Note: the PDK is modified. The flow below ran on ASAP7 with modified .lib files, in which the cells' delays, pin capacitances and power were randomly rescaled. The results are therefore not those of the original ASAP7. The other PDK files (.lef, .gds, wire RC) are unchanged.

### src/rtl/pc_fetch_pkg.sv
// Shared types and constants for the instruction-fetch front end.
//   fetch_state_t : fetch FSM state (FETCH issues reads, HALTED is terminal)
//   word_t        : 32-bit machine word
//   RESET_PC_DEF  : default PC loaded on reset
package pc_fetch_pkg;

  typedef logic [31:0] word_t;

  typedef enum logic [0:0] {
    FETCH  = 1'b0,
    HALTED = 1'b1
  } fetch_state_t;

  localparam word_t RESET_PC_DEF = 32'h0000_0000;

  // Instruction addresses are word aligned; drop the byte-offset bits.
  function automatic word_t word_align(input word_t addr);
    return addr & ~word_t'(32'h3);
  endfunction

endpackage

### src/rtl/pc_fetch.sv
// Instruction-fetch front end and PC owner for the pipelined MIPS datapath.
// Ports:
//   CLK, nRST          clock (rising edge) and asynchronous active-low reset
//   ihit, iload        memory handshake: iload is valid when ihit is high
//   stall              hazard unit asks IF/ID to hold
//   redirect, next_PC  one-cycle redirect pulse and its target
//   halt               halt committed; fetch stops until reset
//   imemREN, imemaddr  instruction read request
//   PC, PC4            current fetch PC and PC + 4
//   instr, instr_pc4,
//   instr_valid        IF/ID payload (instr_valid = 0 is a bubble)
//   fetch_count        saturating count of delivered instructions
module pc_fetch
  import pc_fetch_pkg::*;
#(
  parameter word_t       RESET_PC = RESET_PC_DEF,
  parameter int unsigned COUNT_W  = 16
) (
  input  logic               CLK,
  input  logic               nRST,
  input  logic               ihit,
  input  logic [31:0]        iload,
  input  logic               stall,
  input  logic               redirect,
  input  logic [31:0]        next_PC,
  input  logic               halt,
  output logic               imemREN,
  output logic [31:0]        imemaddr,
  output logic [31:0]        PC,
  output logic [31:0]        PC4,
  output logic [31:0]        instr,
  output logic [31:0]        instr_pc4,
  output logic               instr_valid,
  output logic [COUNT_W-1:0] fetch_count
);

  fetch_state_t       r_state;
  word_t              r_pc;
  word_t              r_instr;
  word_t              r_instr_pc4;
  logic               r_valid;
  logic [COUNT_W-1:0] r_count;
  logic               r_pend;
  word_t              r_pend_pc;

  word_t w_pc4;
  word_t w_target;
  logic  w_squash;
  logic  w_accept;

  assign w_pc4    = r_pc + 32'd4;
  assign w_target = word_align(next_PC);
  // A word arriving while a redirect is live (now or pending) is from the
  // wrong path: it is dropped even if the hazard unit is stalling.
  assign w_squash = ihit & (redirect | r_pend);
  assign w_accept = ihit & ~stall & ~redirect & ~r_pend;

  always_ff @(posedge CLK or negedge nRST) begin
    if (!nRST) begin
      r_state     <= FETCH;
      r_pc        <= RESET_PC;
      r_instr     <= '0;
      r_instr_pc4 <= '0;
      r_valid     <= 1'b0;
      r_count     <= '0;
      r_pend      <= 1'b0;
      r_pend_pc   <= '0;
    end else begin
      unique case (r_state)
        FETCH: begin
          if (halt) begin
            r_state <= HALTED;
            r_valid <= 1'b0;
            r_pend  <= 1'b0;
          end else if (w_squash) begin
            r_pc    <= redirect ? w_target : r_pend_pc;
            r_valid <= 1'b0;
            r_pend  <= 1'b0;
          end else if (w_accept) begin
            r_pc        <= w_pc4;
            r_instr     <= iload;
            r_instr_pc4 <= w_pc4;
            r_valid     <= 1'b1;
            if (!(&r_count)) r_count <= r_count + 1'b1;
          end else begin
            // Redirect during a memory wait: remember it, newest wins.
            if (redirect) begin
              r_pend    <= 1'b1;
              r_pend_pc <= w_target;
            end
            if (!stall) r_valid <= 1'b0;
          end
        end
        HALTED: ;
        default: r_state <= HALTED;
      endcase
    end
  end

  assign imemREN     = (r_state == FETCH);
  assign imemaddr    = r_pc;
  assign PC          = r_pc;
  assign PC4         = w_pc4;
  assign instr       = r_instr;
  assign instr_pc4   = r_instr_pc4;
  assign instr_valid = r_valid;
  assign fetch_count = r_count;

endmodule

### config.mk
export PLATFORM = asap7
export DESIGN_NAME = pc_fetch
export DESIGN_NICKNAME = d
export VERILOG_FILES = /design/src/rtl/pc_fetch_pkg.sv /design/src/rtl/pc_fetch.sv
export SDC_FILE = /design/constraint.sdc
export NUM_CORES = 1
export LEC_CHECK = 0
export ABC_AREA = 1
export BUFFER_PORTS_ARGS = -buffer_cell BUFx2_ASAP7_75t_R
export CAP_MARGIN = 10
export CELL_PAD_IN_SITES_DETAIL_PLACEMENT = 1
export CELL_PAD_IN_SITES_GLOBAL_PLACEMENT = 2
export CORE_UTILIZATION = 35
export CORNER = TC
export CTS_CLUSTER_DIAMETER = 30
export CTS_CLUSTER_SIZE = 12
export DETAILED_ROUTE_END_ITERATION = 8
export GPL_TIMING_DRIVEN = 0
export PLACE_DENSITY_LB_ADDON = 0.1
export SETUP_SLACK_MARGIN = 5.0
export SLEW_MARGIN = 25
export SYNTH_ARGS = -nofsm -noshare
export SYNTH_HDL_FRONTEND = slang
export SYNTH_SLANG_ARGS = --single-unit
export TC_NLDM_LIB_FILES = /design/modified/asap7sc7p5t_AO_RVT_TT_nldm_211120.lib /design/modified/asap7sc7p5t_INVBUF_RVT_TT_nldm_220122.lib /design/modified/asap7sc7p5t_OA_RVT_TT_nldm_211120.lib /design/modified/asap7sc7p5t_SIMPLE_RVT_TT_nldm_211120.lib /design/modified/asap7sc7p5t_SEQ_RVT_TT_nldm_220123.lib
export TNS_END_PERCENT = 10
### constraint.sdc
# times in ps, capacitances in fF
create_clock -name CLK -period 430 [get_ports CLK]
set_input_delay 43 -clock CLK [delete_from_list [all_inputs] [get_ports CLK]]
set_output_delay 43 -clock CLK [all_outputs]
set_load 2 [all_outputs]
### asap7_excerpts/config.mk
# From asap7/config.mk (excerpt)
# The design's config.mk overrides what is set with ?=.
export DONT_USE_CELLS          = *x1p*_ASAP7* *xp*_ASAP7*
export DONT_USE_CELLS          += SDF* ICG*
export IO_PLACER_H             ?= M4
export IO_PLACER_V             ?= M5
export PLACE_DENSITY ?= 0.60
export MIN_ROUTING_LAYER       ?= M2
export MIN_CLK_ROUTING_LAYER   ?= M4
export MAX_ROUTING_LAYER       ?= M7
### asap7_excerpts/tech.lef
# From asap7/lef/asap7_tech_1x_201209.lef (excerpt)
LAYER M1
  TYPE ROUTING ;
  DIRECTION VERTICAL ;
  PITCH 0.036 ;
  WIDTH 0.018 ;
END M1
LAYER M2
  TYPE ROUTING ;
  DIRECTION HORIZONTAL ;
  WIDTH 0.018 ;
  PITCH 0.045 0.036 ;
END M2
LAYER M3
  TYPE ROUTING ;
  DIRECTION VERTICAL ;
  PITCH 0.036 ;
  WIDTH 0.018 ;
END M3
LAYER M4
  TYPE ROUTING ;
  DIRECTION HORIZONTAL ;
  PITCH 0.048 ;
  WIDTH 0.024 ;
END M4
LAYER M5
  TYPE ROUTING ;
  DIRECTION VERTICAL ;
  PITCH 0.048 ;
  WIDTH 0.024 ;
END M5
LAYER M6
  TYPE ROUTING ;
  DIRECTION HORIZONTAL ;
  PITCH 0.064 ;
  WIDTH 0.032 ;
END M6
LAYER M7
  TYPE ROUTING ;
  DIRECTION VERTICAL ;
  PITCH 0.064 ;
  WIDTH 0.032 ;
  TYPE ROUTING ;
  DIRECTION VERTICAL ;
END M7
# From asap7/lef/asap7sc7p5t_28_R_1x_220121a.lef (excerpt)
SITE asap7sc7p5t
  CLASS CORE ;
  SIZE 0.054 BY 0.270 ;
END asap7sc7p5t
### asap7_excerpts/setRC.tcl
# From asap7/setRC.tcl (excerpt)
# kohm/um and fF/um, for estimates until the routed wires are extracted.
set_layer_rc -layer M2 -resistance 4.62311E-02 -capacitance 1.84542E-01
set_layer_rc -layer M3 -resistance 3.63251E-02 -capacitance 1.53955E-01
set_layer_rc -layer M4 -resistance 2.03083E-02 -capacitance 1.89434E-01
set_layer_rc -layer M5 -resistance 1.93005E-02 -capacitance 1.71593E-01
set_layer_rc -layer M6 -resistance 1.18619E-02 -capacitance 1.76146E-01
set_layer_rc -layer M7 -resistance 1.25311E-02 -capacitance 1.47030E-01
set_wire_rc -signal -resistance 3.23151E-02 -capacitance 1.73323E-01
set_wire_rc -clock -resistance 5.13971E-02 -capacitance 1.44549E-01
### asap7_excerpts/modified/cells.lib
/* modified .lib: these are not the original PDK's values */
/* Excerpt of the modified library that the flow read. Cells: for some kinds of gate, the type with
   the most instances after synthesis of the first run. Some cells of the worst setup path after
   synthesis of the first run are included. Delay tables are given for some arcs of that path, cut
   to the rows and columns near its slews and loads. The other tables are samples, cut to their
   first index points. All files have the units and conditions of the first. Everything else is left
   out. */
/* /design/modified/asap7sc7p5t_AO_RVT_TT_nldm_211120.lib (modified) */
library (asap7sc7p5t_AO_RVT_TT_nldm_211120) {
  delay_model : table_lookup;
  capacitive_load_unit (1,ff);
  leakage_power_unit : "1pW";
  time_unit : "1ps";
  voltage_unit : "1V";
  input_threshold_pct_fall : 50;
  input_threshold_pct_rise : 50;
  nom_voltage : 0.7;
  output_threshold_pct_fall : 50;
  output_threshold_pct_rise : 50;
  slew_lower_threshold_pct_fall : 10;
  slew_lower_threshold_pct_rise : 10;
  slew_upper_threshold_pct_fall : 90;
  slew_upper_threshold_pct_rise : 90;
  lu_table_template (delay_template_7x7_x1) {
    variable_1 : input_net_transition;
    variable_2 : total_output_net_capacitance;
  }
  power_lut_template (power_template_7x7_x1) {
    variable_1 : input_transition_time;
    variable_2 : total_output_net_capacitance;
  }
  cell (AO21x1_ASAP7_75t_R) {
    area : 0.08748;
    leakage_power () {
      value : 120.12;
    }
    pin (Y) {
      direction : output;
      function : "(A1 * A2) + (B)";
      timing () {
        related_pin : "A1";
        timing_sense : positive_unate;
        timing_type : combinational;
        cell_rise (delay_template_7x7_x1) {
          index_1 ("5, 10");
          index_2 ("0.72, 1.44");
          values ( \
            "18.3431, 21.9433", \
            "19.5619, 23.1604" \
          );
        }
      }
      internal_power () {
        related_pin : "B";
        when : "(!A1 * !A2)";
        rise_power (power_template_7x7_x1) {
          index_1 ("5, 10");
          index_2 ("0.72, 1.44");
          values ( \
            "0.0667075, 0.0693832", \
            "0.0639619, 0.0664864" \
          );
        }
      }
    }
    pin (A1) {
      direction : input;
      capacitance : 0.405898;
    }
    pin (A2) {
      direction : input;
      capacitance : 0.416115;
    }
    pin (B) {
      direction : input;
      capacitance : 0.416638;
    }
  }
}
/* /design/modified/asap7sc7p5t_INVBUF_RVT_TT_nldm_220122.lib (modified) */
library (asap7sc7p5t_INVBUF_RVT_TT_nldm_211120) {
  lu_table_template (delay_template_7x7_x1) {
    variable_1 : input_net_transition;
    variable_2 : total_output_net_capacitance;
  }
  cell (BUFx2_ASAP7_75t_R) {
    area : 0.0729;
    leakage_power () {
      value : 135.062;
    }
    pin (Y) {
      direction : output;
      function : "A";
      timing () {
        related_pin : "A";
        timing_sense : positive_unate;
        timing_type : combinational;
        cell_rise (delay_template_7x7_x1) {
          index_1 ("5, 10, 20");
          index_2 ("1.44, 2.88");
          values ( \
            "18.5102, 22.1343", \
            "20.4533, 24.0012", \
            "23.9843, 27.5562" \
          );
        }
      }
    }
    pin (A) {
      direction : input;
      capacitance : 0.566336;
    }
  }
  cell (INVx1_ASAP7_75t_R) {
    area : 0.04374;
    leakage_power () {
      value : 34.2764;
    }
    pin (Y) {
      direction : output;
      function : "!A";
      timing () {
        related_pin : "A";
        timing_sense : negative_unate;
        timing_type : combinational;
        cell_fall (delay_template_7x7_x1) {
          index_1 ("20, 40, 80");
          index_2 ("1.44, 2.88");
          values ( \
            "14.578, 20.0579", \
            "19.4266, 26.7957", \
            "25.8525, 36.1843" \
          );
        }
      }
    }
    pin (A) {
      direction : input;
      capacitance : 0.588932;
    }
  }
}
/* /design/modified/asap7sc7p5t_OA_RVT_TT_nldm_211120.lib (modified) */
library (asap7sc7p5t_OA_RVT_TT_nldm_211120) {
  lu_table_template (delay_template_7x7_x1) {
    variable_1 : input_net_transition;
    variable_2 : total_output_net_capacitance;
  }
  cell (OA21x2_ASAP7_75t_R) {
    area : 0.10206;
    leakage_power () {
      value : 176.044;
    }
    pin (Y) {
      direction : output;
      function : "(A1 * B) + (A2 * B)";
      timing () {
        related_pin : "A1";
        timing_sense : positive_unate;
        timing_type : combinational;
        cell_rise (delay_template_7x7_x1) {
          index_1 ("5, 10, 20");
          index_2 ("1.44, 2.88, 5.76");
          values ( \
            "21.2452, 24.9598, 31.4071", \
            "22.7771, 26.4892, 32.9284", \
            "26.1113, 29.767, 36.2176" \
          );
        }
      }
    }
    pin (A1) {
      direction : input;
      capacitance : 0.52695;
    }
    pin (A2) {
      direction : input;
      capacitance : 0.555646;
    }
    pin (B) {
      direction : input;
      capacitance : 0.544021;
    }
  }
}
/* /design/modified/asap7sc7p5t_SIMPLE_RVT_TT_nldm_211120.lib (modified) */
library (asap7sc7p5t_SIMPLE_RVT_TT_nldm_211120) {
  lu_table_template (delay_template_7x7_x1) {
    variable_1 : input_net_transition;
    variable_2 : total_output_net_capacitance;
  }
  power_lut_template (power_template_7x7_x1) {
    variable_1 : input_transition_time;
    variable_2 : total_output_net_capacitance;
  }
  cell (AND3x1_ASAP7_75t_R) {
    area : 0.08748;
    leakage_power () {
      value : 91.6916;
    }
    pin (Y) {
      direction : output;
      function : "(A * B * C)";
      timing () {
        related_pin : "A";
        timing_sense : positive_unate;
        timing_type : combinational;
        cell_rise (delay_template_7x7_x1) {
          index_1 ("5, 10");
          index_2 ("0.72, 1.44");
          values ( \
            "26.0648, 30.5659", \
            "27.6068, 32.1642" \
          );
        }
      }
    }
    pin (A) {
      direction : input;
      capacitance : 0.501292;
    }
    pin (B) {
      direction : input;
      capacitance : 0.470063;
    }
    pin (C) {
      direction : input;
      capacitance : 0.469446;
    }
  }
  cell (NAND2x1_ASAP7_75t_R) {
    area : 0.08748;
    leakage_power () {
      value : 119.519;
    }
    pin (Y) {
      direction : output;
      function : "(!A) + (!B)";
    }
    pin (A) {
      direction : input;
      capacitance : 0.762441;
    }
    pin (B) {
      direction : input;
      capacitance : 0.762555;
    }
  }
  cell (NAND2x2_ASAP7_75t_R) {
    area : 0.1458;
    pin (Y) {
      direction : output;
      function : "(!A) + (!B)";
      timing () {
        related_pin : "B";
        timing_sense : negative_unate;
        timing_type : combinational;
        cell_rise (delay_template_7x7_x1) {
          index_1 ("20, 40, 80");
          index_2 ("1.44, 2.88, 5.76");
          values ( \
            "14.2578, 17.9345, 24.1695", \
            "19.0644, 24.0052, 31.887", \
            "25.8933, 32.7517, 43.3641" \
          );
        }
      }
    }
    pin (A) {
      direction : input;
      capacitance : 1.47998;
    }
    pin (B) {
      direction : input;
      capacitance : 1.57043;
    }
  }
  cell (NOR2x1_ASAP7_75t_R) {
    area : 0.08748;
    leakage_power () {
      value : 81.2422;
    }
    pin (Y) {
      direction : output;
      function : "(!A * !B)";
      internal_power () {
        related_pin : "B";
        rise_power (power_template_7x7_x1) {
          index_1 ("5, 10, 20");
          index_2 ("0.72, 1.44");
          values ( \
            "0.184746, 0.188366", \
            "0.178889, 0.18446", \
            "0.174867, 0.177836" \
          );
        }
      }
    }
    pin (A) {
      direction : input;
      capacitance : 0.710966;
    }
    pin (B) {
      direction : input;
      capacitance : 0.722198;
    }
  }
  cell (NOR2x2_ASAP7_75t_R) {
    area : 0.1458;
    pin (Y) {
      direction : output;
      function : "(!A * !B)";
      timing () {
        related_pin : "A";
        timing_sense : negative_unate;
        timing_type : combinational;
        cell_fall (delay_template_7x7_x1) {
          index_1 ("20, 40, 80, 160");
          index_2 ("1.44, 2.88, 5.76, 11.52");
          values ( \
            "18.2059, 22.0108, 28.4956, 41.16", \
            "24.191, 29.3598, 37.5117, 50.6406", \
            "32.5406, 39.2126, 50.566, 68.0709", \
            "44.0662, 53.2351, 68.5237, 92.4679" \
          );
        }
      }
    }
    pin (A) {
      direction : input;
      capacitance : 1.37086;
    }
    pin (B) {
      direction : input;
      capacitance : 1.45609;
    }
  }
  cell (OR2x2_ASAP7_75t_R) {
    area : 0.08748;
    leakage_power () {
      value : 114.141;
    }
    pin (Y) {
      direction : output;
      function : "(A) + (B)";
      timing () {
        related_pin : "A";
        timing_sense : positive_unate;
        timing_type : combinational;
        cell_rise (delay_template_7x7_x1) {
          index_1 ("5, 10");
          index_2 ("1.44, 2.88, 5.76");
          values ( \
            "20.5591, 24.3079, 31.0141", \
            "22.5194, 26.2859, 32.9952" \
          );
        }
      }
    }
    pin (A) {
      direction : input;
      capacitance : 0.476314;
    }
    pin (B) {
      direction : input;
      capacitance : 0.489518;
    }
  }
  cell (TIEHIx1_ASAP7_75t_R) {
    area : 0.04374;
    leakage_power () {
      value : 0.929443;
    }
    pin (H) {
      direction : output;
      function : "1";
    }
  }
  cell (XOR2x2_ASAP7_75t_R) {
    area : 0.16038;
    leakage_power () {
      value : 145.97;
    }
    pin (Y) {
      direction : output;
      function : "(A * !B) + (!A * B)";
      timing () {
        related_pin : "A";
        timing_sense : positive_unate;
        timing_type : combinational;
        when : "!B";
        cell_rise (delay_template_7x7_x1) {
          index_1 ("5, 10");
          index_2 ("1.44, 2.88, 5.76");
          values ( \
            "26.6529, 31.1731, 38.92", \
            "28.0487, 32.5658, 40.3126" \
          );
        }
      }
    }
    pin (A) {
      direction : input;
      capacitance : 0.672211;
    }
    pin (B) {
      direction : input;
      capacitance : 0.709583;
    }
  }
}
/* /design/modified/asap7sc7p5t_SEQ_RVT_TT_nldm_220123.lib (modified) */
library (asap7sc7p5t_SEQ_RVT_TT_nldm_220123) {
  lu_table_template (delay_template_7x7) {
    variable_1 : input_net_transition;
    variable_2 : total_output_net_capacitance;
  }
  power_lut_template (passive_power_template_7x1) {
    variable_1 : input_transition_time;
  }
  cell (DFFASRHQNx1_ASAP7_75t_R) {
    area : 0.37908;
    leakage_power () {
      value : 204.874;
    }
    pin (QN) {
      direction : output;
      function : "IQN";
      timing () {
        related_pin : "CLK";
        timing_sense : non_unate;
        timing_type : rising_edge;
        cell_rise (delay_template_7x7) {
          index_1 ("5, 10");
          index_2 ("1.44, 2.88, 5.76");
          values ( \
            "83.0147, 95.5524, 116.29", \
            "85.5475, 98.0937, 118.832" \
          );
        }
      }
    }
    pin (CLK) {
      direction : input;
      capacitance : 0.351803;
      internal_power () {
        when : "(!D * !RESETN * !SETN * !QN)";
        rise_power (passive_power_template_7x1) {
          index_1 ("5, 10, 20");
          values ( \
            "0.283035, 0.279954, 0.274782" \
          );
        }
      }
    }
    pin (D) {
      direction : input;
      capacitance : 0.426876;
    }
    pin (RESETN) {
      direction : input;
      capacitance : 0.56224;
    }
    pin (SETN) {
      direction : input;
      capacitance : 0.820382;
    }
    ff (IQN,IQNN) {
      clear : "!SETN";
      clocked_on : "CLK";
      next_state : "!D";
      preset : "!RESETN";
    }
  }
}
Results with the modified .lib:
### Cells and area after synthesis of the first run, for the excerpt's cell types

Cells by type
* INVx1: number 163, area of all instances 7.130 um^2
* DFFASRHQNx1: number 147, area of all instances 55.725 um^2
* NOR2x1: number 119, area of all instances 10.410 um^2
* BUFx2: number 118, area of all instances 8.602 um^2
* AO21x1: number 117, area of all instances 10.235 um^2
* NAND2x1: number 109, area of all instances 9.535 um^2
* AND3x1: number 36, area of all instances 3.149 um^2
* OA21x2: number 28, area of all instances 2.858 um^2
* XOR2x2: number 16, area of all instances 2.566 um^2
* NAND2x2: number 7, area of all instances 1.021 um^2
* NOR2x2: number 7, area of all instances 1.021 um^2
* OR2x2: number 5, area of all instances 0.437 um^2
* TIEHIx1: number 1, area of all instances 0.044 um^2
* other types (19): number 162, area of all instances 18.750 um^2
* total: number 1035, area of all instances 131.482 um^2

### Cell delays on the worst setup path before layout of the first run

OpenSTA, ideal clock, no wires.

* path kind: flip-flop to output port
* clock arrival at the launching flip-flop: 0.0 ps

Arc by arc
* DFFASRHQNx1: arc CLK -> QN, edges rise -> rise, input slew 0.0 ps, output load 5.21 fF, arc delay 109.8 ps, arrival at the output 109.8 ps
* NOR2x2: arc A -> Y, edges rise -> fall, input slew 86.2 ps, output load 4.67 fF, arc delay 47.5 ps, arrival at the output 157.3 ps
* NAND2x2: arc B -> Y, edges fall -> rise, input slew 50.4 ps, output load 2.66 fF, arc delay 25.4 ps, arrival at the output 182.8 ps
* NOR2x2: arc A -> Y, edges rise -> fall, input slew 27.6 ps, output load 5.43 fF, arc delay 31.1 ps, arrival at the output 213.9 ps
* NAND2x2: arc B -> Y, edges fall -> rise, input slew 36.1 ps, output load 2.26 fF, arc delay 20.8 ps, arrival at the output 234.6 ps
* INVx1: arc A -> Y, edges rise -> fall, input slew 22.3 ps, output load 2.40 fF, arc delay 18.9 ps, arrival at the output 253.6 ps
* NAND2x1: arc A -> Y, edges fall -> rise, input slew 22.5 ps, output load 2.33 fF, arc delay 24.6 ps, arrival at the output 278.2 ps
* NAND2x1: arc B -> Y, edges rise -> fall, input slew 30.9 ps, output load 1.47 fF, arc delay 16.2 ps, arrival at the output 294.4 ps
* NAND2x1: arc B -> Y, edges fall -> rise, input slew 18.9 ps, output load 1.29 fF, arc delay 16.6 ps, arrival at the output 311.0 ps
* INVx1: arc A -> Y, edges rise -> fall, input slew 21.4 ps, output load 2.00 fF, arc delay 17.1 ps, arrival at the output 328.1 ps

* data arrival time: 328.1 ps
* required time: 387.0 ps
* path slack: 58.9 ps

Results with the modified .lib:
==> results of run 1 <==
-- through the flow --
stage	power (mW)	instances	setup TNS, ps	setup WS, ps
after floorplan	0.546	1181	0	58.9
after global placement	0.640	1568	0	3.95
after detailed placement	0.644	1570	0	2.03
after CTS	1.05	1705	-479	-33.4
after global routing	1.09	1716	-785	-50.9
final	1.05	1716	-324	-26.3
-- layer usage --
metal  up-vias  part of all wire
M6           0                 0
M7           -                 0
M4         149             0.073
M3         507              0.46
M2        5783              0.44
M1        4021                 -
M5           0             0.032
-- power by group through the flow --
stage | clock network [mW] | registers [mW] | logic (mW)
5_1_grt | 0.393 | 0.373 | 0.324
6_report | 0.371 | 0.372 | 0.305
3_5_place_dp | 0 | 0.387 | 0.256
3_3_place_gp | 0 | 0.388 | 0.252
4_1_cts | 0.377 | 0.372 | 0.302
2_1_floorplan | 0 | 0.384 | 0.162
-- critical path, cell delays in order, from the launching register on --
cell         delay, ps
DFFASRHQNx1         94
INVx1               27
NAND2x1             23
NOR2x1              28
NAND2x1             24
NOR2x2              23
NAND2x2             20
NAND2x1             15
NAND2x1             24
INVx1               14
BUFx2               25
-- area by class of cell --
type	instances	share of cell area
Buffer	141	0.0634
Clock buffer	28	0.0264
Clock inverter	1	0.000414
Inverter	181	0.0474
Multi-Input combinational cell	565	0.323
Sequential cell	147	0.316
Tap cell	142	0.0235
Tie cell	147	0.0365
Timing Repair Buffer	364	0.164
-- registers in the layout, summed over array words and instances, names as in the netlist --
register and flops:
PC 32, instr_pc4 32, r_pend_pc 32, r_pend 1, fetch_count 16, instr 32
r_state 1, instr_valid 1
-- cells by family (layout without fill, tap and decap cells) --
logic type,after synthesis,count (layout),share of synthesized area
DFF,147,147,0.424
xor gates and xnor gates,17,17,0.0208
AOI/OAI and AO/OA,233,233,0.183
buffers and inverters,322,715,0.147
and+or+nand+nor,315,315,0.225
other,1,147,0.000333
-- cell usage in the layout (no fill, tap or decap), drive strengths merged --
master,Yosys,layout
DFFASRHQN,147,147
NOR3,3,3
AND2,8,8
OAI22,13,13
BUF,141,533
OAI21,24,24
AO21,118,118
INV,181,182
NAND2,116,116
OA21,28,28
AND4,1,1
NOR2,126,126
AOI22,12,12
TIEHI,1,147
AND3,36,36
OR3,6,6
OR2,5,5
AOI21,38,38
NAND3,12,12
XOR2,17,17
OR4,2,2
-- repair_timing --
action | in CTS | in global routing
hold buffers | 65 | 1
pin swaps | 22 | 17
hold endpoints to repair | 116 | 3
setup buffers | 41 | 8
endpoints found under the setup margin | 24 | 23
resized for setup | 28 | 5
-- worst max path at each step --
stage / startpoint / end / slack (ps) / depth (start not counted)
6_report: PC[16]$_DFFE_PN0P_ / PC4[31] / -26 / 10
5_1_grt: PC[12]$_DFFE_PN0P_ / PC4[31] / -51 / 10
4_1_cts: PC[6]$_DFFE_PN0P_ / PC4[31] / -33 / 10
3_5_place_dp: PC[2]$_DFFE_PN0P_ / PC4[31] / 2 / 10
3_3_place_gp: PC[2]$_DFFE_PN0P_ / PC4[31] / 4 / 10
2_1_floorplan: PC[2]$_DFFE_PN0P_ / PC4[31] / 59 / 9
==> impl_results.md, run 1 <==
* Result of the run: complete, but fails checks
* Violations in the final reports: negative setup slack
* Clock tree skew after final layout at 5.85 ps
* Floorplan die area at 457 sq um
* Cell depth of the worst flop-to-flop path at 7
* Maximum root-to-sink buffer count at 2
* Total DRC errors in the routed layout at 0
* Max-cap viol count at 0
* Ant. Diodes at 0
* Setup slack of the most critical reg-to-reg path at 69 ps
* Worst-margin pin slew at 88.9 ps
* Final count of pins violating max slew at 0
* Portion of total power attributed to the clock network at 0.353
* Count of mapped cells out of synthesis at 1,035
* Count of warnings emitted by yosys at 1
* Post-synthesis average cell area at 0.127 sq um
* Largest net degree at the start of global routing at 51
* Routing usage on M3 at 0.181
* Cell area after synthesis at 131 sq um
* Wire length reported by the detailed router at 3.60 mm
* Routed wire per std cell at 2.10 microns
* Cell Area, Placed at 161 sq um
* Nets@finish at 1,634
* Data required time at the worst endpoint at 387 ps
* Height of the die at 21.4 microns
* Setup slack after layout at -26.3 ps
* Cell with the most instances after synthesis: INVx1
* Buffers added on ports at 245
* Max Freq at 2190 MHz
* Clock tree from TritonCTS: done
* Total of endpoints with negative setup slack in the final report at 21
* Sequential cell area at 55.7 sq um
* Area fraction of the dominant cell type after synthesis at 0.424
* Cells taking the most area after synthesis: DFFASRHQNx1 42%, NOR2x1 7.9%, AO21x1 7.8%
* Die width at 21.4 microns
* Sw power at 0.311 mW
* Clock tree sinks at 147
* Fraction of final layout cells with drive strength greater than 1 at 0.407
* H-tree depth at 4
* Post-synth top flop: DFFASRHQNx1
* Area occupied by multi-input gates at 56.9 sq um
* Total length of routed M3 wires at 1.65 mm
* Total overflow reported by the global router at 0
* Terminating pin of the worst hold path: r_pend_pc[0]$_DFFE_PN0P_
* M2 wire length at 1.57 mm
* CTS clk-pin slew, worst paths at 16 ps
* Routing usage on M4 at 0.0269
* Final worst-path cycle share at 1.06
* Final instance area at 176 sq um
* Vias per std cell at 6.10
* Power Internal at 0.737 mW
* Area leader, netlist: DFFASRHQNx1
* Starting utilization of the core area at 0.355
* Detailed-routing iteration count for the pre-antenna-repair pass at 4
* Sequential cell area fraction in the yosys report at 0.424
* Number of fillers in the final layout at 2,725
* Maximum vdd ir drop at 2.37 mV
* Final weighted congestion of routability-driven global placement at 0.559
* Number of hold violations in the final report at 0
* Setup repair after global routing missed its margin: true
* Vias after detailed routing at 10,460
* M2 usage in global routing at 0.240
* Comb power frac at 0.291
* Count of pins on the block boundary at 248
* First-pass GRT wire length at 5.48 mm
* Vias in the first global route at 9,801
* Site row count at 71
* Critical R2R Launch: fetch_count[1]$_DFFE_PN0P_
* R2r endpoint: fetch_count[5]$_DFFE_PN0P_
* Worst skew pair latency at 95 ps
* Most frequent cells after synthesis: 163 x INVx1, 147 x DFFASRHQNx1, 119 x NOR2x1, 118 x BUFx2, 117 x AO21x1
* Signal arrival time at the worst endpoint at 413 ps
* Reg power frac at 0.355
* Tightest hold margin at 6.21 ps
* Global-route layer with the greatest usage: M2
* Leakage power at 140 nW
* Cell variety after synth at 32
* Syn-to-layout area delta at 34.0%
* CTS buffer count at 17
* Post-DRT Antenna Nets at 0
* Instance count along the most critical hold path at 4
* Worst-path fanout max at 3
* Hold Startpoint: halt
* Relative slew slack at 0.722
* Number of flip-flops and latches in the synthesized netlist at 147
* Half-perimeter wire length of the detailed placement result at 2.78 mm
* Tot GR Track Use at 0.0964
* Area of the core at 371 sq um
* DR WL M4 at 262 microns
* Fin util at 0.476
* Sort of element at the start of the critical path: register
* Category of the critical setup timing path: register to primary output
* Worst min path class: input port to register
* CTS root buf: BUFx4
* Net Sw Frac at 0.297
* Capturing element type of the critical path: primary output
* Async set-reset flop share out of synthesis at 1.00
* Cell Pwr Density at 5950 nW/um^2
* Initial drt markers at 183
* Min cycle time layout at 456 ps
(Power assumes the default switching activity.)
==> inputs of run 2 (changes only) <==
--- a/config.mk
+++ b/config.mk
@@ -18,6 +18,7 @@
 export GPL_TIMING_DRIVEN = 0
 export PLACE_DENSITY_LB_ADDON = 0.1
 export SETUP_SLACK_MARGIN = 5.0
+export SKIP_CTS_REPAIR_TIMING = 1
 export SLEW_MARGIN = 25
 export SYNTH_ARGS = -nofsm -noshare
 export SYNTH_HDL_FRONTEND = slang
Results with the modified .lib:
==> impl_results.md, run 2 (same netlist as run 1, synthesis figures left out) <==
* Result of the run: complete, but fails checks (unchanged)
* Violations in the final reports: negative setup slack (unchanged)
* Clock tree from TritonCTS: done (unchanged)
* Commonest cells after routing, fill and taps aside: 427 x BUFx2, 158 x INVx1, 147 x DFFASRHQNx1, 147 x TIEHIx1, 118 x NOR2x1 (was 423 x BUFx2, 156 x INVx1, 147 x DFFASRHQNx1, 147 x TIEHIx1)
* Number of fillers in the final layout at 2,700 (was 2,725)
* Area of the core at 371 sq um (unchanged)
* Final weighted congestion of routability-driven global placement at 0.559 (unchanged)
* Buf/Inv on CP at 3 (unchanged)
* Reg power frac at 0.361 (was 0.355)
* Maximum vdd ir drop at 2.28 mV (was 2.37 mV)
* Fraction of final layout cells with drive strength greater than 1 at 0.398 (was 0.407)
* Cells along the critical path: NOR2x2 -> BUFx3 -> NAND2x2 -> NOR2x2 -> NAND2x2 -> OR2x2 -> NAND2x2 -> INVx2 -> BUFx6f (was INVx1 -> NAND2x1 -> NOR2x1 -> NAND2x1 -> NOR2x2 -> NAND2x2 -> NAND2x1 -> NAND2x1 -> INVx1 -> BUFx2)
* Net Sw Frac at 0.296 (was 0.297)
* Category of the critical setup timing path: register to primary output (unchanged)
* Critical path's largest stage delay at 104 ps (was 94 ps)
* Min cycle time layout at 471 ps (was 456 ps)
* Setup repair after global routing missed its margin: true (unchanged)
* R2r endpoint: instr_pc4[19]$_DFFE_PN0P_ (was fetch_count[5]$_DFFE_PN0P_)
* Starting utilization of the core area at 0.355 (unchanged)
* Worst slack at placement at 2.03 ps (unchanged)
* Data required time at the worst endpoint at 387 ps (about the same)
* First-pass GRT wire length at 5.25 mm (was 5.48 mm)
* Clock tree skew after final layout at 6.00 ps (was 5.85 ps)
* Final worst-path cycle share at 1.10 (was 1.06)
* CTS buffer count at 17 (unchanged)
* Fin util at 0.470 (was 0.476)
* Hold Startpoint: next_PC[31] (was halt)
* Syn-to-layout area delta at 32.5% (was 34.0%)
* Maximum root-to-sink buffer count at 2 (unchanged)
* Number of hold violations in the final report at 0 (unchanged)
* Non-filler cells in the finished layout at 1,701 (was 1,716)
* CTS root buf: BUFx4 (unchanged)
* Half-perimeter wire length of the detailed placement result at 2.78 mm (unchanged)
* Worst min path class: input port to register (unchanged)
* Count of pins on the block boundary at 248 (unchanged)
* Most frequent standard cell in the layout excluding fill and tap cells: BUFx2 (unchanged)
* Wire length reported by the detailed router at 3.54 mm (was 3.60 mm)
* H-tree depth at 4 (unchanged)
* Height of the die at 21.4 microns (unchanged)
* Sort of element at the start of the critical path: register (unchanged)
* Worst skew pair latency at 95 ps (about the same)
* Instance count along the most critical hold path at 5 (was 4)
* Routed wire per std cell at 2.08 microns (was 2.10 microns)
* Total overflow reported by the global router at 0 (unchanged)
* Ant. Diodes at 0 (unchanged)
* Max-cap viol count at 0 (unchanged)
* CTS clk-pin slew, worst paths at 15 ps (was 16 ps)
* Clock tree sinks at 147 (unchanged)
* Floorplan die area at 457 sq um (unchanged)
* Cell Pwr Density at 5950 nW/um^2 (about the same)
* Comb power frac at 0.282 (was 0.291)
* Final count of pins violating max slew at 0 (unchanged)
* Sw power at 0.307 mW (was 0.311 mW)
* Nets@finish at 1,619 (was 1,634)
* Vias in the first global route at 9,205 (was 9,801)
* Signal arrival time at the worst endpoint at 428 ps (was 413 ps)
* Number of placed instances with taps included at 1,570 (unchanged)
* Total DRC errors in the routed layout at 0 (unchanged)
* Detailed-routing iteration count for the pre-antenna-repair pass at 3 (was 4)
* Buffers added on ports at 245 (unchanged)
* Cell Area, Placed at 161 sq um (unchanged)
* Initial drt markers at 168 (was 183)
* Worst-margin pin slew at 221 ps (was 88.9 ps)
* Portion of total power attributed to the clock network at 0.357 (was 0.353)
* Largest net degree at the start of global routing at 51 (unchanged)
* Critical R2R Launch: PC[2]$_DFFE_PN0P_ (was fetch_count[1]$_DFFE_PN0P_)
* Vias per std cell at 6.08 (was 6.10)
* Die width at 21.4 microns (unchanged)
* Max Freq at 2120 MHz (was 2190 MHz)
* Site row count at 71 (unchanged)
* Leakage power at 136 nW (was 140 nW)
* Capturing element type of the critical path: primary output (unchanged)
* Relative slew slack at 0.308 (was 0.722)
* Tot GR Track Use at 0.0929 (was 0.0964)
* Largest delay contributor family on the critical path: simple AND/OR/NAND/NOR gates (unchanged)
* PnR Total Power at 1.04 mW (was 1.05 mW)
* Final instance area at 174 sq um (was 176 sq um)
* Library cell contributing the largest single delay on the critical path: DFFASRHQNx1 (unchanged)
* Worst-path fanout max at 6 (was 3)
* Most frequent cell on the critical path: NAND2x2 (was NAND2x1)
* Cell depth of the worst flop-to-flop path at 10 (was 7)
* Post-DRT Antenna Nets at 0 (unchanged)
* Vias after detailed routing at 10,339 (was 10,460)
* Setup slack of the most critical reg-to-reg path at 58 ps (was 69 ps)
* Power Internal at 0.729 mW (was 0.737 mW)
* Setup slack after layout at -41.5 ps (was -26.3 ps)
* Terminating pin of the worst hold path: r_pend_pc[31]$_DFFE_PN0P_ (was r_pend_pc[0]$_DFFE_PN0P_)
* Total of endpoints with negative setup slack in the final report at 22 (was 21)
## run 2: cell count changes in the layout (fill, tap and decap cells not counted), sizes merged
cell / change
BUF: -15
## run 2: area by class of cell
class | count | area [sq um] | area share
multi-input cells | 565 | 56.6 | 0.325
flip-flops and latches | 147 | 55.7 | 0.320
repair buffers | 349 | 27.0 | 0.155
plain buffers | 141 | 11.2 | 0.0641
inverters | 181 | 8.30 | 0.0476
tie cells | 147 | 6.43 | 0.0369
clock buffers | 28 | 4.65 | 0.0267
well taps | 142 | 4.14 | 0.0238
clock inverters | 1 | 0.0729 | 0.000419
## run 2: tightest hold or removal path, cell delays in order
cell and delay (ps):
BUFx2 17, NOR2x1 15, AO21x1 20, NAND2x1 10
OA21x2 16
## run 2: worst max path at each step
stage / end / slack [ps] / depth (start not counted) / from
after floorplan: PC4[31] / 59 / 9 / PC[2]$_DFFE_PN0P_
after global placement: PC4[31] / 4 / 10 / PC[2]$_DFFE_PN0P_
after detailed placement: PC4[31] / 2 / 10 / PC[2]$_DFFE_PN0P_
after CTS: PC4[31] / -107 / 10 / PC[2]$_DFFE_PN0P_
after global routing: PC4[31] / -66 / 10 / PC[11]$_DFFE_PN0P_
final: PC4[25] / -41 / 9 / PC[2]$_DFFE_PN0P_
## run 2: per-stage QoR
step	setup TNS, ps	hold WS, ps
after global routing	-1142	0.952
after CTS	-1332	-61.1
after floorplan	0	11.9
final	-615	6.50
after global placement	0	76.2
after detailed placement	0	46.1
## run 2: per-layer routing
metal / wire length [microns] / track usage
M2: 1560 / 0.234
M3: 1610 / 0.170
M4: 255 / 0.0279
M5: 116 / 0.0253
M6: 0 / 0
M7: 0 / 0
## run 2: power groups by stage
stage	logic, mW	clock network [mW]	registers, mW
finish	0.292	0.370	0.374
global route	0.310	0.392	0.375
CTS	0.257	0.377	0.380
detailed placement	0.256	0	0.387
global placement	0.252	0	0.388
floorplan	0.162	0	0.384
==> inputs of run 3 (changes only) <==
--- a/config.mk
+++ b/config.mk
@@ -10,6 +10,7 @@
 export CAP_MARGIN = 10
 export CELL_PAD_IN_SITES_DETAIL_PLACEMENT = 1
 export CELL_PAD_IN_SITES_GLOBAL_PLACEMENT = 2
+export CORE_MARGIN = 1.5
 export CORE_UTILIZATION = 35
 export CORNER = TC
 export CTS_CLUSTER_DIAMETER = 30
Results with the modified .lib:
==> impl_results.md, run 3 (same netlist as run 1, synthesis figures left out) <==
* Area of the core at 371 sq um (unchanged)
* Cell Area, Placed at 161 sq um (unchanged)
* Starting utilization of the core area at 0.355 (unchanged)
* Clock tree sinks at 147 (unchanged)
* Min cycle time layout at 474 ps (was 471 ps)
* First-pass GRT wire length at 5.56 mm (was 5.25 mm)
* Setup slack after layout at -44.2 ps (was -41.5 ps)
* Buffers added on ports at 245 (unchanged)
* Worst min path class: input port to register (unchanged)
* Setup slack of the most critical reg-to-reg path at 58 ps (about the same)
* Max Freq at 2110 MHz (was 2120 MHz)
* Violations in the final reports: negative setup slack (unchanged)
* Final weighted congestion of routability-driven global placement at 0.570 (was 0.559)
* PnR Total Power at 1.06 mW (was 1.04 mW)
* Worst-path fanout max at 6 (unchanged)
* Most frequent standard cell in the layout excluding fill and tap cells: BUFx2 (unchanged)
* Worst skew pair latency at 95 ps (about the same)
* Largest net degree at the start of global routing at 59 (was 51)
* Sort of element at the start of the critical path: register (unchanged)
* Final count of pins violating max slew at 0 (unchanged)
* Category of the critical setup timing path: register to primary output (unchanged)
* Relative slew slack at 0.476 (was 0.308)
* Instance count along the most critical hold path at 5 (unchanged)
* Total of endpoints with negative setup slack in the final report at 21 (was 22)
* Total overflow reported by the global router at 0 (unchanged)
* Routed wire per std cell at 2.22 microns (was 2.08 microns)
* Maximum root-to-sink buffer count at 2 (unchanged)
* Sequential cell area at 55.7 sq um (unchanged)
* Result of the run: complete, but fails checks (unchanged)
* Nets@finish at 1,618 (was 1,619)
* H-tree depth at 4 (unchanged)
* Detailed-routing iteration count for the pre-antenna-repair pass at 4 (was 3)
* Number of fillers in the final layout at 2,696 (was 2,700)
* Tightest hold margin at 4.16 ps (was 6.50 ps)
* Die width at 22.4 microns (was 21.4 microns)
* Vias after detailed routing at 10,434 (was 10,339)
* Final worst-path cycle share at 1.10 (about the same)
* Number of placed instances with taps included at 1,570 (unchanged)
* Commonest cells after routing, fill and taps aside: 419 x BUFx2, 156 x INVx1, 147 x DFFASRHQNx1, 147 x TIEHIx1, 119 x NOR2x1 (was 427 x BUFx2, 158 x INVx1, 147 x DFFASRHQNx1, 147 x TIEHIx1, 118 x NOR2x1)
* Clock tree skew after final layout at 5.96 ps (was 6.00 ps)
* Clock tree from TritonCTS: done (unchanged)
* CTS clk-pin slew, worst paths at 16 ps (was 15 ps)
* CTS root buf: BUFx4 (unchanged)
* Count of pins on the block boundary at 248 (unchanged)
* Setup repair after global routing missed its margin: true (unchanged)
* Non-filler cells in the finished layout at 1,702 (was 1,701)
* Data required time at the worst endpoint at 387 ps (about the same)
* Initial drt markers at 160 (was 168)
* Cell depth of the worst flop-to-flop path at 9 (was 10)
* Maximum vdd ir drop at 2.43 mV (was 2.28 mV)
* Area occupied by multi-input gates at 56.7 sq um (was 56.6 sq um)
* Height of the die at 22.4 microns (was 21.4 microns)
* Vias in the first global route at 9,375 (was 9,205)
* Cell Pwr Density at 6050 nW/um^2 (was 5950 nW/um^2)
* Wire length reported by the detailed router at 3.77 mm (was 3.54 mm)
* Leakage power at 137 nW (was 136 nW)
* Fraction of final layout cells with drive strength greater than 1 at 0.401 (was 0.398)
* Vias per std cell at 6.13 (was 6.08)
* Site row count at 71 (unchanged)
* Total DRC errors in the routed layout at 0 (unchanged)
* Post-DRT Antenna Nets at 0 (unchanged)
* CTS buffer count at 17 (unchanged)
* Tot GR Track Use at 0.0888 (was 0.0929)
* Floorplan die area at 501 sq um (was 457 sq um)
* Syn-to-layout area delta at 32.7% (was 32.5%)
* Final instance area at 175 sq um (was 174 sq um)
* Half-perimeter wire length of the detailed placement result at 2.99 mm (was 2.78 mm)
* Worst-margin pin slew at 168 ps (was 221 ps)
* Signal arrival time at the worst endpoint at 431 ps (was 428 ps)
* Number of hold violations in the final report at 0 (unchanged)
* Ant. Diodes at 0 (unchanged)
* Capturing element type of the critical path: primary output (unchanged)
* Max-cap viol count at 0 (unchanged)
-- run 3: through the flow --
step                      setup TNS, ps  worst slack (ps)  utilization
after floorplan                       0              58.9            -
after global placement                0             0.915        0.431
after detailed placement              0             0.575        0.434
after CTS                         -1470              -108        0.448
after global routing              -1096             -65.2        0.471
final                              -627             -44.2        0.471
-- run 3: path summary, 6_finish.rpt --
kind / start / endpoint
min in group asynchronous: nRST / instr[18]$_DFFE_PN0P_
max in group asynchronous: nRST / instr_pc4[0]$_DFFE_PN0P_
min: next_PC[15] / r_pend_pc[15]$_DFFE_PN0P_
min reg2reg: r_pend_pc[1]$_DFFE_PN0P_ / r_pend_pc[1]$_DFFE_PN0P_
max reg2reg: PC[3]$_DFFE_PN0P_ / PC[14]$_DFFE_PN0P_
max: PC[3]$_DFFE_PN0P_ / PC4[20]
-- run 3: critical path, cell delays in order (launching register included) --
cell and delay [ps]:
DFFASRHQNx1 100, NOR2x2 34, BUFx3 32, NAND2x2 14, NOR2x2 36, NAND3x1 38
XOR2x2 47, BUFx2 31
-- run 3: power by group --
part / internal (mW) / leakage, nW / switching [mW]
Sequential: 0.356 / 18.1 / 0.0175
Combinational: 0.138 / 112 / 0.156
Clock: 0.247 / 7.06 / 0.141
Total: 0.741 / 137 / 0.315
-- run 3: routing by layer --
metal	global-route usage	wire [microns]	vias to the layer above
M7	0	0	-
M6	0	0	0
M5	0.0249	134	0
M4	0.0283	272	156
M3	0.168	1750	514
M2	0.214	1620	5774
M1	-	-	3990
-- run 3: area by class of cell --
type                            instances  area share
Clock inverter                          2     0.00100
Timing Repair Buffer                  348       0.154
Tap cell                              142      0.0237
Sequential cell                       147       0.319
Multi-Input combinational cell        565       0.325
Tie cell                              147      0.0368
Buffer                                141      0.0640
Clock buffer                           29      0.0281
Inverter                              181      0.0476
